===== src/rtl/voq_rr_scheduler_pkg.sv =====
// Switch-wide scheduler constants and the matcher FSM state encoding.
package voq_rr_scheduler_pkg;

  localparam int PORTS  = 4;
  localparam int PORT_W = $clog2(PORTS);

  typedef enum logic [1:0] {
    S_IDLE = 2'd0,
    S_PICK = 2'd1,
    S_DONE = 2'd2
  } state_e;

endpackage


===== src/rtl/voq_rr_scheduler_rr_pick.sv =====
// Combinational round-robin finder: first egress at or after start_idx that is
// neither empty nor already picked. Rotate, priority-find, then unrotate.
module rr_pick #(
  parameter int PORTS  = 4,
  parameter int PORT_W = $clog2(PORTS)
) (
  input  logic [PORT_W-1:0] start_idx,
  input  logic [PORTS-1:0]  empty,
  input  logic [PORTS-1:0]  picked,
  output logic [PORT_W-1:0] pick_idx,
  output logic              none
);

  logic [PORTS-1:0]  avail_rot_s;
  logic [PORT_W-1:0] offset_s;
  logic              found_s;

  // Rotate availability so bit 0 is start_idx, take the lowest set bit, map back.
  always_comb begin
    avail_rot_s = '0;
    offset_s    = '0;
    found_s     = 1'b0;
    for (int j = 0; j < PORTS; j++) begin
      avail_rot_s[j] = ~empty[start_idx + PORT_W'(j)] & ~picked[start_idx + PORT_W'(j)];
    end
    for (int j = 0; j < PORTS; j++) begin
      if (avail_rot_s[j] && !found_s) begin
        found_s  = 1'b1;
        offset_s = PORT_W'(j);
      end else begin
        found_s  = found_s;
      end
    end
    pick_idx = start_idx + offset_s;
    none     = ~found_s;
  end

endmodule


===== src/rtl/voq_rr_scheduler.sv =====
// PORTS x PORTS VOQ matcher: visits one ingress per cycle in rotating order and
// grants each the next free egress after its own persistent round-robin pointer.
module voq_rr_scheduler
  import voq_rr_scheduler_pkg::*;
#(
  parameter int PORTS  = voq_rr_scheduler_pkg::PORTS,
  parameter int PORT_W = $clog2(PORTS)
) (
  input  logic                      clk,
  input  logic                      reset_n,
  input  logic                      start,
  input  logic [PORTS*PORTS-1:0]    voq_empty,
  output logic                      busy,
  output logic                      done,
  output logic [PORTS-1:0]          match_valid,
  output logic [PORTS*PORT_W-1:0]   match_egress
);

  state_e                    state_r;
  logic [PORT_W-1:0]         k_r;
  logic [PORT_W-1:0]         first_ing_r;
  logic [PORT_W-1:0]         ptr_r [PORTS];
  logic [PORTS*PORTS-1:0]    empty_q_r;
  logic [PORTS-1:0]          picked_r;
  logic [PORTS-1:0]          match_valid_r;
  logic [PORTS*PORT_W-1:0]   match_egress_r;
  logic                      busy_r;
  logic                      done_r;

  logic [PORT_W-1:0]         idx_s;
  logic [PORT_W-1:0]         cur_ptr_s;
  logic [PORTS-1:0]          cur_empty_s;
  logic [PORT_W-1:0]         pick_s;
  logic                      none_s;

  // Select the ingress being visited this cycle and its pointer / VOQ snapshot.
  always_comb begin
    idx_s       = first_ing_r + k_r;
    cur_ptr_s   = ptr_r[idx_s];
    cur_empty_s = empty_q_r[idx_s*PORTS +: PORTS];
  end

  rr_pick #(
    .PORTS  (PORTS),
    .PORT_W (PORT_W)
  ) u_rr_pick (
    .start_idx (cur_ptr_s),
    .empty     (cur_empty_s),
    .picked    (picked_r),
    .pick_idx  (pick_s),
    .none      (none_s)
  );

  // Epoch FSM, pointer updates and match registers.
  always_ff @(posedge clk) begin
    if (!reset_n) begin
      state_r        <= S_IDLE;
      k_r            <= '0;
      first_ing_r    <= '0;
      empty_q_r      <= '0;
      picked_r       <= '0;
      match_valid_r  <= '0;
      match_egress_r <= '0;
      busy_r         <= 1'b0;
      done_r         <= 1'b0;
      for (int i = 0; i < PORTS; i++) begin
        ptr_r[i] <= '0;
      end
    end else begin
      case (state_r)
        S_IDLE: begin
          if (start) begin
            empty_q_r      <= voq_empty;
            picked_r       <= '0;
            match_valid_r  <= '0;
            match_egress_r <= '0;
            k_r            <= '0;
            busy_r         <= 1'b1;
            state_r        <= S_PICK;
          end else begin
            state_r <= S_IDLE;
          end
        end
        S_PICK: begin
          if (!none_s) begin
            match_valid_r[idx_s]                     <= 1'b1;
            match_egress_r[idx_s*PORT_W +: PORT_W]   <= pick_s;
            picked_r[pick_s]                         <= 1'b1;
            ptr_r[idx_s]                             <= pick_s + PORT_W'(1);
          end else begin
            match_valid_r[idx_s]                     <= 1'b0;
            match_egress_r[idx_s*PORT_W +: PORT_W]   <= '0;
          end
          k_r <= k_r + PORT_W'(1);
          // Fixed latency: every ingress is visited even once all egresses are taken.
          if (k_r == PORT_W'(PORTS-1)) begin
            done_r  <= 1'b1;
            state_r <= S_DONE;
          end else begin
            state_r <= S_PICK;
          end
        end
        S_DONE: begin
          done_r      <= 1'b0;
          busy_r      <= 1'b0;
          first_ing_r <= first_ing_r + PORT_W'(1);
          state_r     <= S_IDLE;
        end
        default: begin
          done_r  <= 1'b0;
          busy_r  <= 1'b0;
          state_r <= S_IDLE;
        end
      endcase
    end
  end

  assign busy         = busy_r;
  assign done         = done_r;
  assign match_valid  = match_valid_r;
  assign match_egress = match_egress_r;

endmodule

===== config.mk =====
export PLATFORM = asap7
export DESIGN_NAME = voq_rr_scheduler
export DESIGN_NICKNAME = d
export VERILOG_FILES = /design/src/rtl/voq_rr_scheduler_pkg.sv /design/src/rtl/voq_rr_scheduler_rr_pick.sv /design/src/rtl/voq_rr_scheduler.sv
export SDC_FILE = /design/constraint.sdc
export NUM_CORES = 1
export LEC_CHECK = 0
export BUFFER_PORTS_ARGS = -buffer_cell BUFx2_ASAP7_75t_R
export CAP_MARGIN = 25
export CORE_MARGIN = 1
export CORE_UTILIZATION = 63
export CORNER = BC
export CTS_BUF_LIST = BUFx4_ASAP7_75t_R BUFx8_ASAP7_75t_R
export CTS_CLUSTER_SIZE = 28
export DETAILED_ROUTE_END_ITERATION = 10
export GPL_ROUTABILITY_DRIVEN = 1
export PLACE_DENSITY = 0.86
export SLEW_MARGIN = 10
export SYNTH_ARGS = -nofsm -noshare
export SYNTH_HDL_FRONTEND = slang
export SYNTH_SLANG_ARGS = --single-unit

===== constraint.sdc =====
# times in ps, capacitances in fF
create_clock -name clk -period 612 [get_ports clk]
set_input_delay 0 -clock clk [delete_from_list [all_inputs] [get_ports clk]]
set_output_delay 0 -clock clk [all_outputs]
set_load 2 [all_outputs]

== Word level (Yosys, flattened, before mapping) ==
Memories as Yosys holds them, arrays and structs flattened.
Cells that the tools add are included.
Word-level totals
  register bits: 40
  bits in latches: 0
  bits in writable memories: 8
  memory bits (read-only): 0
  bits of input ports: 19
  output and inout port bits: 14
  logic and storage cells: 125
  memories: 1
Memory list
  ptr_r: words 4, bits a word 2, rd ports 1, clocked after memory_dff 0, wr ports 4, RTL line voq_rr_scheduler.sv:22  | logic [PORT_W-1:0] ptr_r [PORTS];
Operators by class
  add/sub/neg operators: 9
  $mul: 0
  div/mod/pow operators: 0
  $lt $le $gt $ge: 8
  eq/ne operators: 6
  shift-type cells: 4
  muxes and demuxes: 54
  bitwise gates (word level): 18
  reductions and logical operators: 16
Operator list (number)
  3-bit negator with 34-bit output: 1
  2-bit by 34-bit variable shift with 8-bit output (first input constant): 1
  2-bit by 34-bit indexed part select with 8-bit output: 1
  2-bit by 34-bit indexed part select with 8-bit output (first input constant): 1
  1-bit two-way mux: 24
  2-bit by 3-bit less-than comparator with 1-bit output (second input constant): 6
  1-bit binary-select mux with 2-bit select: 8
  8-bit bitwise mux: 2
  8-bit two-way mux: 2
  4-bit one-hot mux with 2 select lines: 2
  8-bit one-hot mux with 2 select lines: 1
  16-bit by 5-bit indexed part select with 4-bit output: 1
  2-bit two-way mux: 6
  4-bit two-way mux: 3
  1-bit NOT: 10
  2-bit by 1-bit adder with 2-bit output (second input constant): 4
  4-bit OR: 2
  2-bit one-hot mux with 2 select lines: 2
  2-bit AND reduction: 4
  1-bit logical AND: 5
  2-bit adder: 2
  2-bit adder (second input constant): 2
  1-bit bitwise AND: 4
  4-bit bitwise AND: 1
  13 further kinds: 20

== Logic depth before layout (Yosys ltp) ==
Gate-level depths: netlist of the first run.
  depth in word-level cells: 24
  mapped depth: 12
  gate-level depth less buffers: 9

== Hierarchy ==
From an unflattened synthesis of the first run, not the netlist that was laid out.
Unflattened totals
  cell total of the unflattened synthesis: 302
  area, all modules: 38.331 um^2
Modules (own cells, without submodules)
  voq_rr_scheduler: instances 1, cells an instance 283, area each 36.202 um^2, seq. area each 13.997 um^2
  rr_pick: instances 1, cells an instance 19, area each 2.129 um^2, seq. area each 0.000 um^2

== Worst setup path before layout of the first run ==
Ideal clock, no wire load.
  path kind: register to register
  start point: register k_r[1]
  end point: memory ptr_r[1][1] (netlist bit)
  library setup time: 15.2 ps
  arrival: 270.2 ps
  required time: 596.8 ps
  setup slack: 326.7 ps
  stages on the path, launching flop included: 13
  buffers on the path: 3
  clock period less this slack: 285.3 ps
  cell sequence: DFFHQNx1 XNOR2x1 BUFx3 OR3x2 OAI22x1 OR4x1 BUFx3 AND4x1 NOR2x1 BUFx4f NAND2x1 AND3x1 AO21x1
RTL lines
  start: declaration: RTL line voq_rr_scheduler.sv:20  | logic [PORT_W-1:0] k_r;
  start signal: assignment: RTL line voq_rr_scheduler.sv:94  | k_r <= k_r + PORT_W'(1);
  end: declaration: RTL line voq_rr_scheduler.sv:22

==> reports/metrics.csv, run 1 <==
metric,value,unit
yosysSeqAreaShare,0.368,
p_per_area,6580,nW/um^2
cts_sinks,48,
grt_pass1_vias,2723,
die_area,95.4,um^2
io_pins,33,
r2r-start,k_r[0],
final_layout_size_suffix_gt1_frac,0.447,
end_kind,flip-flop,
track_usage,0.0950,
grt_setup_unrepaired,no,
vdd_drop_max,1.78,mV
arrival,428,ps
skew,3.31,ps
synth.distinct_cells,34,
wl_m4,67,um
gp_congestion,0.561,
rows,28,
synth_common_cells,"DFFHQNx1, INVx1, NAND2x1",
htree_num_levels,2,
cts_buffers,5,
synthArstFlopShare,0,
max-slew-margin-rel,0.625,
critPathMaxFanout,20,
port_buffers,32,
setup_tns,0,ps
overflow,0,
worstSetupPathType,flip-flop to flip-flop,
core,58.4,um^2
nFillCells,259,
fp.dieW,9.77,um
hold_class,input port to flip-flop,
period_share,0.629,
drt-total-wl,737,um
clock_path_buffers,2,
crit_chain,XNOR2x1 > OR2x2 > OAI22x1 > OR4x1 > AND2x4 > OA21x2 > AO221x2 > AO221x1 > AO21x2,
crit_path_start,k_r[0],
route.m3.wl,378,um
worstMarginPinSlew,120,ps
final_nets,396,
min_from,start,
hold_ws,4.49,ps
clk_pin_slew_worst_paths,22,ps
grt_pass1_wl,1210,um
synthFlopType,DFFHQNx1,
synth.most_common_cell,DFFHQNx1,
min_period,385,ps
slew_viol_final,0,
multi_input_area,20.4,um^2
grt_max_degree,54,
avgSynthCellArea,0.124,um^2
start_util,0.651,
num_antenna_cells,0,
cp_slowest_stage_delay,88,ps
max_freq,2600,MHz
drt_iter0_markers,61,
m2_length,270,um
outcome,"complete, no violations",
ant_nets,0,
wl_per_cell,1.70,um
syn_area,38.0,um^2
yosysTopAreaCell,DFFHQNx1,
cts-resized-gates,0,
yosysWarnings,1,
setup_viol,0,
avgViaCountPerCell,6.83,
hold_viol,0,
ys_ff_latch,48,
drc,0,
critical_path_required,655,ps
cts_tree,built,
dr.pass1.iters,4,
synth_fp_nets,326,
dp_hpwl,464,um
synthCells,307,
route.vias.total,2964,
cap_violations,0,
p_leak,0.0281,uW
die_h,9.77,um
register_area,14.0,um^2
critical-path-slowest-cell,DFFHQNx1,
worst_setup_path_start_kind,flip-flop,
synth_top_cell_area_share,0.368,
ys_top_cells_by_area,"DFFHQNx1, OA211x2, NAND2x1, AND2x2, INVx1",
areaGrowthSynthToFinish,17.8,%
cts_root_buf,BUFx4,
clk_latency,44,ps
state kept, by name, indices dropped and copies added, names as in the netlist:
register,count
picked_r,4
state_r,2
busy,1
first_ing_r,2
ptr_r,8
empty_q_r,16
match_egress,8
done,1
match_valid,4
k_r,2
worst max-delay path, delay by kind of cell, from the launching register on:
kind                      cells  cell delay [ps]
and+or+nand+nor               3              107
DFF                           1               88
AOI/OAI and AO/OA             5              123
xor gates and xnor gates      1               61
metal layers:
metal | GRT usage | up-vias | share of wire
M7 | 0 | - | 0
M6 | 0 | 0 | 0
M5 | 0.0220 | 0 | 0.028
M4 | 0.0253 | 29 | 0.091
M3 | 0.202 | 180 | 0.51
M2 | 0.209 | 1572 | 0.37
M1 | - | 1183 | -
where the power goes:
group          leakage, uW  internal, uW  switching [uW]
Clock             0.000527          22.3            40.7
Combinational       0.0198          46.4            50.3
Sequential         0.00782           128            7.28
metrics by stage:
step / utilization / cells / instance area [um^2] / power, uW / setup slack [ps]
after floorplan: - / 307 / 38.0 / 222 / 327
after global placement: 0.687 / 375 / 40.1 / 225 / 235
after detailed placement: 0.687 / 375 / 40.1 / 226 / 231
after CTS: 0.762 / 433 / 44.5 / 293 / 232
after global routing: 0.767 / 434 / 44.8 / 301 / 218
final: 0.767 / 434 / 44.8 / 295 / 227
kinds of logic after synthesis:
kind of cell | count (synthesis) | synth area share
and+or+nand+nor | 110 | 0.260
AOI/OAI and AO/OA | 82 | 0.250
buffers and inverters | 61 | 0.0955
DFF | 48 | 0.368
xor gates and xnor gates | 6 | 0.0261
cells in the final DEF (no fill, tap or decap), types with 2 or more instances in the layout:
cell type	count
OAI21x1	6
NOR2x1	10
AO21x2	3
XOR2x2	3
OR3x1	10
INVx1	41
AND3x1	20
AO21x1	8
AO221x1	2
OA211x2	28
NAND2x1	37
AOI21x1	2
OAI22x1	7
OA21x2	12
OR4x1	2
BUFx4	5
DFFHQNx1	48
XNOR2x1	2
AND2x2	25
BUFx2	82
AO32x1	10
repair_timing:
item                      4_1_cts  5_1_grt
hold buffers                   50        0
hold endpoints to repair       18        0
setup buffers                   0        0
path summary, 6_finish.rpt:
path	endpoint	slack (ps)	cells past startpoint
setup reg to reg	ptr_r[2][1]	227	9
hold / removal	state_r[0]	4	4
hold reg to reg	picked_r[3]	37	1
setup / recovery	ptr_r[2][1]	227	9
area by class of cell:
type	count	area share
Tap cell	56	0.0365
Inverter	41	0.0401
Multi-Input combinational cell	198	0.455
Timing Repair Buffer	83	0.139
Clock inverter	3	0.00489
Clock buffer	5	0.0114
Sequential cell	48	0.313
No activity file was read; power rests on OpenSTA's default activity.
==> inputs of run 2 (changes only) <==
- CORE_UTILIZATION: 63 -> 60
- PLACE_DENSITY: 0.86 -> 0.83
- clock period: 612 -> 365 ps (I/O delays scaled with it)
==> reports/metrics.csv, run 2 (same netlist as run 1, synthesis figures left out) <==
metric,value,unit,change
outcome,"complete, no violations",,
reg2reg_to,ptr_r[3][1],,
grt_pass1_vias,2814,,+3.3%
die_area,99.1,um^2,+4.0%
htree_num_levels,2,,unchanged
end_kind,flip-flop,,
rows,29,,+3.6%
worst_setup_path_start_kind,flip-flop,,
p_seq_frac,0.446,,-0.012
arrival,385,ps,-43 ps
max-slew-margin-rel,0.549,,-0.0765
m2_length,261,um,-3.3%
core,61.7,um^2,+5.7%
grt_max_degree,54,,unchanged
setup_tns,0,ps,unchanged
critPathMaxFanout,13,,-35%
cts_tree,built,,
io_pins,33,,unchanged
power,505,uW,+71%
drt-total-wl,714,um,-3.1%
crit_family,compound AO/OA/AOI/OAI gates,,
dpl_cell_area,40.5,um^2,+1.0%
r2r_cells,9,,unchanged
grt_pass1_wl,1180,um,-2.0%
gp_congestion,0.557,,-0.57%
p_per_area,11200,nW/um^2,+70%
wl_per_cell,1.63,um,-4.2%
cts_root_buf,BUFx4,,
hold_class,input port to flip-flop,,
final_common_cell,BUFx2,,
worstMarginPinSlew,144,ps,+24.5 ps
cts_buffers,5,,unchanged
route.vias.total,2866,,-3.3%
swShare,0.325,,-0.00925
skew,4.00,ps,+0.689 ps
clk_latency,45,ps,about the same
drt_iter0_markers,50,,-18%
r2r_slack,24,ps,-203 ps
cts_hold_buffers,50,,unchanged
critical-path-slowest-cell,DFFHQNx1,,
power.switching,164,uW,+67%
p_comb_frac,0.321,,-0.007
critical_path_required,409,ps,-246 ps
grt_setup_unrepaired,no,,
final_area,45.0,um^2,+0.62%
vdd_drop_max,2.78,mV,+56%
die_h,9.96,um,+2.0%
crit_chain,XNOR2x1 > OR2x2 > OAI22x1 > OR4x1 > AND2x4 > OA21x2 > AO221x2 > AO221x1 > AO21x2,,
dr.pass1.iters,4,,unchanged
clock_path_buffers,2,,unchanged
drc,0,,unchanged
avgViaCountPerCell,6.53,,-4.4%
hold_viol,0,,unchanged
max_freq,2930,MHz,+13%
post-cts-setup-buffers,0,,unchanged
dr.max_layer_used,M5,,
fp.dieW,9.96,um,+2.0%
port_buffers,32,,unchanged
min_from,start,,
holdPathStages,4,,unchanged
dp_hpwl,486,um,+4.7%
cts-resized-gates,0,,unchanged
final_nets,399,,+0.76%
p_int,341,uW,+74%
min_period,341,ps,-44.1 ps
wl_m4,54,um,-19%
cp_slowest_stage_delay,67,ps,-21 ps
largest-register,empty_q_r,,
fin_util,0.730,,-0.0372
cts_sinks,48,,unchanged
cap_violations,0,,unchanged
num_antenna_cells,0,,unchanged
r2r-start,first_ing_r[0],,
clk_pin_slew_worst_paths,22,ps,about the same
areaGrowthSynthToFinish,18.5,%,
route.m3.wl,370,um,-2.1%
overflow,0,,unchanged
hold_end,state_r[0],,
setup_viol,0,,unchanged
largest_register_ffs,16,,unchanged
cp_num_buf_inv,0,,unchanged
start_util,0.615,,-0.0354
final_layout_size_suffix_gt1_frac,0.451,,+0.00435
ant_nets,0,,unchanged
p_leak,0.0283,uW,+0.65%
slew_viol_final,0,,unchanged
clockPowerShare,0.233,,+0.019
layout_common_cells,"BUFx2, DFFHQNx1, INVx1",,
track_usage,0.0920,,-0.00296
period_share,0.934,,+0.305
worstSetupPathType,flip-flop to flip-flop,,
## run 2: power by group through the flow
stage | logic, uW | registers (uW) | clock network (uW)
finish | 162 | 225 | 118
global route | 168 | 226 | 122
CTS | 161 | 225 | 118
detailed placement | 147 | 233 | 0
global placement | 146 | 233 | 0
floorplan | 141 | 230 | 0
## run 2: tightest hold or removal path, delay by kind of cell
kind                   cells  cell delay [ps]
buffers and inverters      2               25
AOI/OAI and AO/OA          1               22
and+or+nand+nor            1               13
## run 2: metrics by stage
stage               instances  worst slack (ps)  hold slack (ps)
finish                    439              24.3             3.38
CTS                       439              26.4             2.07
floorplan                 307              79.7             11.1
global route              439              16.1             2.61
global placement          381              30.9             22.3
detailed placement        381              24.8             22.6
## run 2: how the worst max path moves through the flow
stage                              start     endpoint  slack (ps)  depth (start not counted)
after floorplan                   k_r[1]  ptr_r[1][1]          80                         12
after global placement    first_ing_r[0]  ptr_r[3][1]          31                          9
after detailed placement  first_ing_r[0]  ptr_r[0][1]          25                          9
after CTS                 first_ing_r[0]  ptr_r[3][1]          26                          9
after global routing      first_ing_r[0]  ptr_r[3][1]          16                          9
final                     first_ing_r[0]  ptr_r[3][1]          24                          9
## run 2: final cells by class
type / count / area [um^2]
multi-input cells: 198 / 20.4
fillers: 315 / 16.7
flip-flops and latches: 48 / 14.0
repair buffers: 86 / 6.33
inverters: 41 / 1.79
well taps: 58 / 1.69
clock buffers: 6 / 0.685
clock inverters: 2 / 0.175
## run 2: metal layers
layer  global-route usage  vias up
M7                      0        -
M5                 0.0315        0
M1                      -     1189
M6                      0        0
M4                 0.0223       34
M3                  0.199      148
M2                  0.191     1495
==> inputs of run 3 (changes only) <==
- PLACE_DENSITY: 0.83 -> not set
- PLACE_DENSITY_LB_ADDON: not set -> 0.12
==> reports/metrics.csv, run 3 (same netlist as run 1, synthesis figures left out) <==
metric,value,unit,change
outcome,"complete, no violations",,
grt_pass1_wl,1180,um,about the same
setup_ws,36.3,ps,+12.1 ps
cts_tree,built,,
end_kind,flip-flop,,
post-cts-setup-buffers,0,,unchanged
overflow,0,,unchanged
critPathMaxFanout,13,,unchanged
critical_path_required,409,ps,about the same
clock_path_buffers,2,,unchanged
setup_tns,0,ps,unchanged
dr.pass1.iters,4,,unchanged
final_nets,399,,unchanged
worstSetupPathType,flip-flop to flip-flop,,
critical-path-slowest-cell,DFFHQNx1,,
die_h,9.96,um,unchanged
p_leak,0.0283,uW,-0.23%
r2r_cells,9,,unchanged
cts_buffers,5,,unchanged
grt_max_degree,54,,unchanged
core,61.7,um^2,unchanged
cp_num_buf_inv,1,,+1
hold_class,input port to flip-flop,,
p_per_area,11100,nW/um^2,-0.53%
min_period,329,ps,-12.1 ps
wl_per_cell,1.61,um,-1.3%
port_buffers,32,,unchanged
route.vias.total,2989,,+4.3%
setup_viol,0,,unchanged
hold_ws,2.44,ps,-0.942 ps
max-slew-margin-rel,0.598,,+0.0495
rows,29,,unchanged
arrival,372,ps,-12 ps
cts-resized-gates,0,,unchanged
route.m3.wl,346,um,-6.5%
grt_pass1_vias,2727,,-3.1%
io_pins,33,,unchanged
clk_pin_slew_worst_paths,22,ps,about the same
clk_latency,44,ps,about the same
drc,0,,unchanged
cts_sinks,48,,unchanged
cp_slowest_stage_delay,67,ps,about the same
largest_register_ffs,16,,unchanged
cts_root_buf,BUFx4,,
areaGrowthSynthToFinish,18.3,%,
worst_setup_path_start_kind,flip-flop,,
worst-path-stages,9,,unchanged
skew,3.60,ps,-0.405 ps
fp.dieW,9.96,um,unchanged
place_ws,37.1,ps,+12.2 ps
r2r-start,first_ing_r[0],,
dp_hpwl,472,um,-2.7%
avgViaCountPerCell,6.82,,+4.5%
crit_family,compound AO/OA/AOI/OAI gates,,
die_area,99.1,um^2,unchanged
gp_congestion,0.571,,+2.5%
reg2reg_to,ptr_r[0][1],,
vdd_drop_max,3.23,mV,+16%
r2r_slack,36,ps,+12 ps
final_common_cell,BUFx2,,
cts_hold_buffers,50,,unchanged
slew_viol_final,0,,unchanged
hold_viol,0,,unchanged
drt_iter0_markers,45,,-10%
start_util,0.615,,unchanged
htree_num_levels,2,,unchanged
layout_common_cells,"BUFx2, DFFHQNx1, INVx1",,
grt_setup_unrepaired,no,,
period_share,0.900,,-0.0331
wl_m4,59,um,+9.3%
cap_violations,0,,unchanged
crit_end,ptr_r[0][1],,
worstMarginPinSlew,129,ps,-15.8 ps
ant_nets,0,,unchanged
crit_chain,XNOR2x1 > OR2x2 > OAI22x1 > OR4x1 > BUFx3 > AO32x1 > AO221x2 > AO221x1 > AO21x2,,
largest-register,empty_q_r,,
final_layout_size_suffix_gt1_frac,0.450,,-0.00144
m2_length,272,um,+4.2%
num_antenna_cells,0,,unchanged
max_freq,3040,MHz,+3.7%
drt-total-wl,703,um,-1.5%
crit_path_start,first_ing_r[0],,
track_usage,0.0910,,-0.00104
run 3: cell type report:
| class | instances | area (um^2) |
|---|---|---|
| multi-input combinational | 198 | 20.4 |
| fill | 330 | 16.8 |
| sequential | 48 | 14.0 |
| timing repair buffer | 86 | 6.33 |
| inverter | 41 | 1.79 |
| tap | 58 | 1.69 |
| clock buffer | 6 | 0.685 |
| clock inverter | 1 | 0.102 |
run 3: through the flow:
stage	area, um^2	std cells	util	power (uW)
CTS	45.0	438	0.728	500
floorplan	38.0	307	-	372
global placement	40.5	381	0.657	380
detailed placement	40.5	381	0.657	381
finish	45.0	438	0.728	501
global route	45.0	438	0.728	513
run 3: routing by layer:
layer,GRT usage,vias up,part of all wire
M1,-,1188,-
M2,0.212,1585,0.39
M3,0.181,184,0.49
M4,0.0215,32,0.084
M5,0.0263,0,0.034
M6,0,0,0
M7,0,-,0
run 3: worst min path at each step:
stage	from	to	slack (ps)	cells after the start
global route	start	state_r[0]	4	4
finish	start	state_r[0]	2	4
CTS	start	state_r[0]	3	4
global placement	voq_empty[2]	empty_q_r[2]	22	2
detailed placement	voq_empty[1]	empty_q_r[1]	23	2
floorplan	voq_empty[0]	empty_q_r[0]	11	1
run 3: worst reg2reg max path: stages, from the launching register on:
cell      delay, ps
DFFHQNx1         67
XNOR2x1          41
OR2x2            27
OAI22x1           9
OR4x1            37
BUFx3            24
AO32x1           23
AO221x2          43
AO221x1          37
AO21x2           21
run 3: where the power goes:
part	total [uW]	internal [uW]	switching [uW]
Combinational	163	78.2	84.8
Sequential	225	214	10.7
Clock	113	47.7	65.5
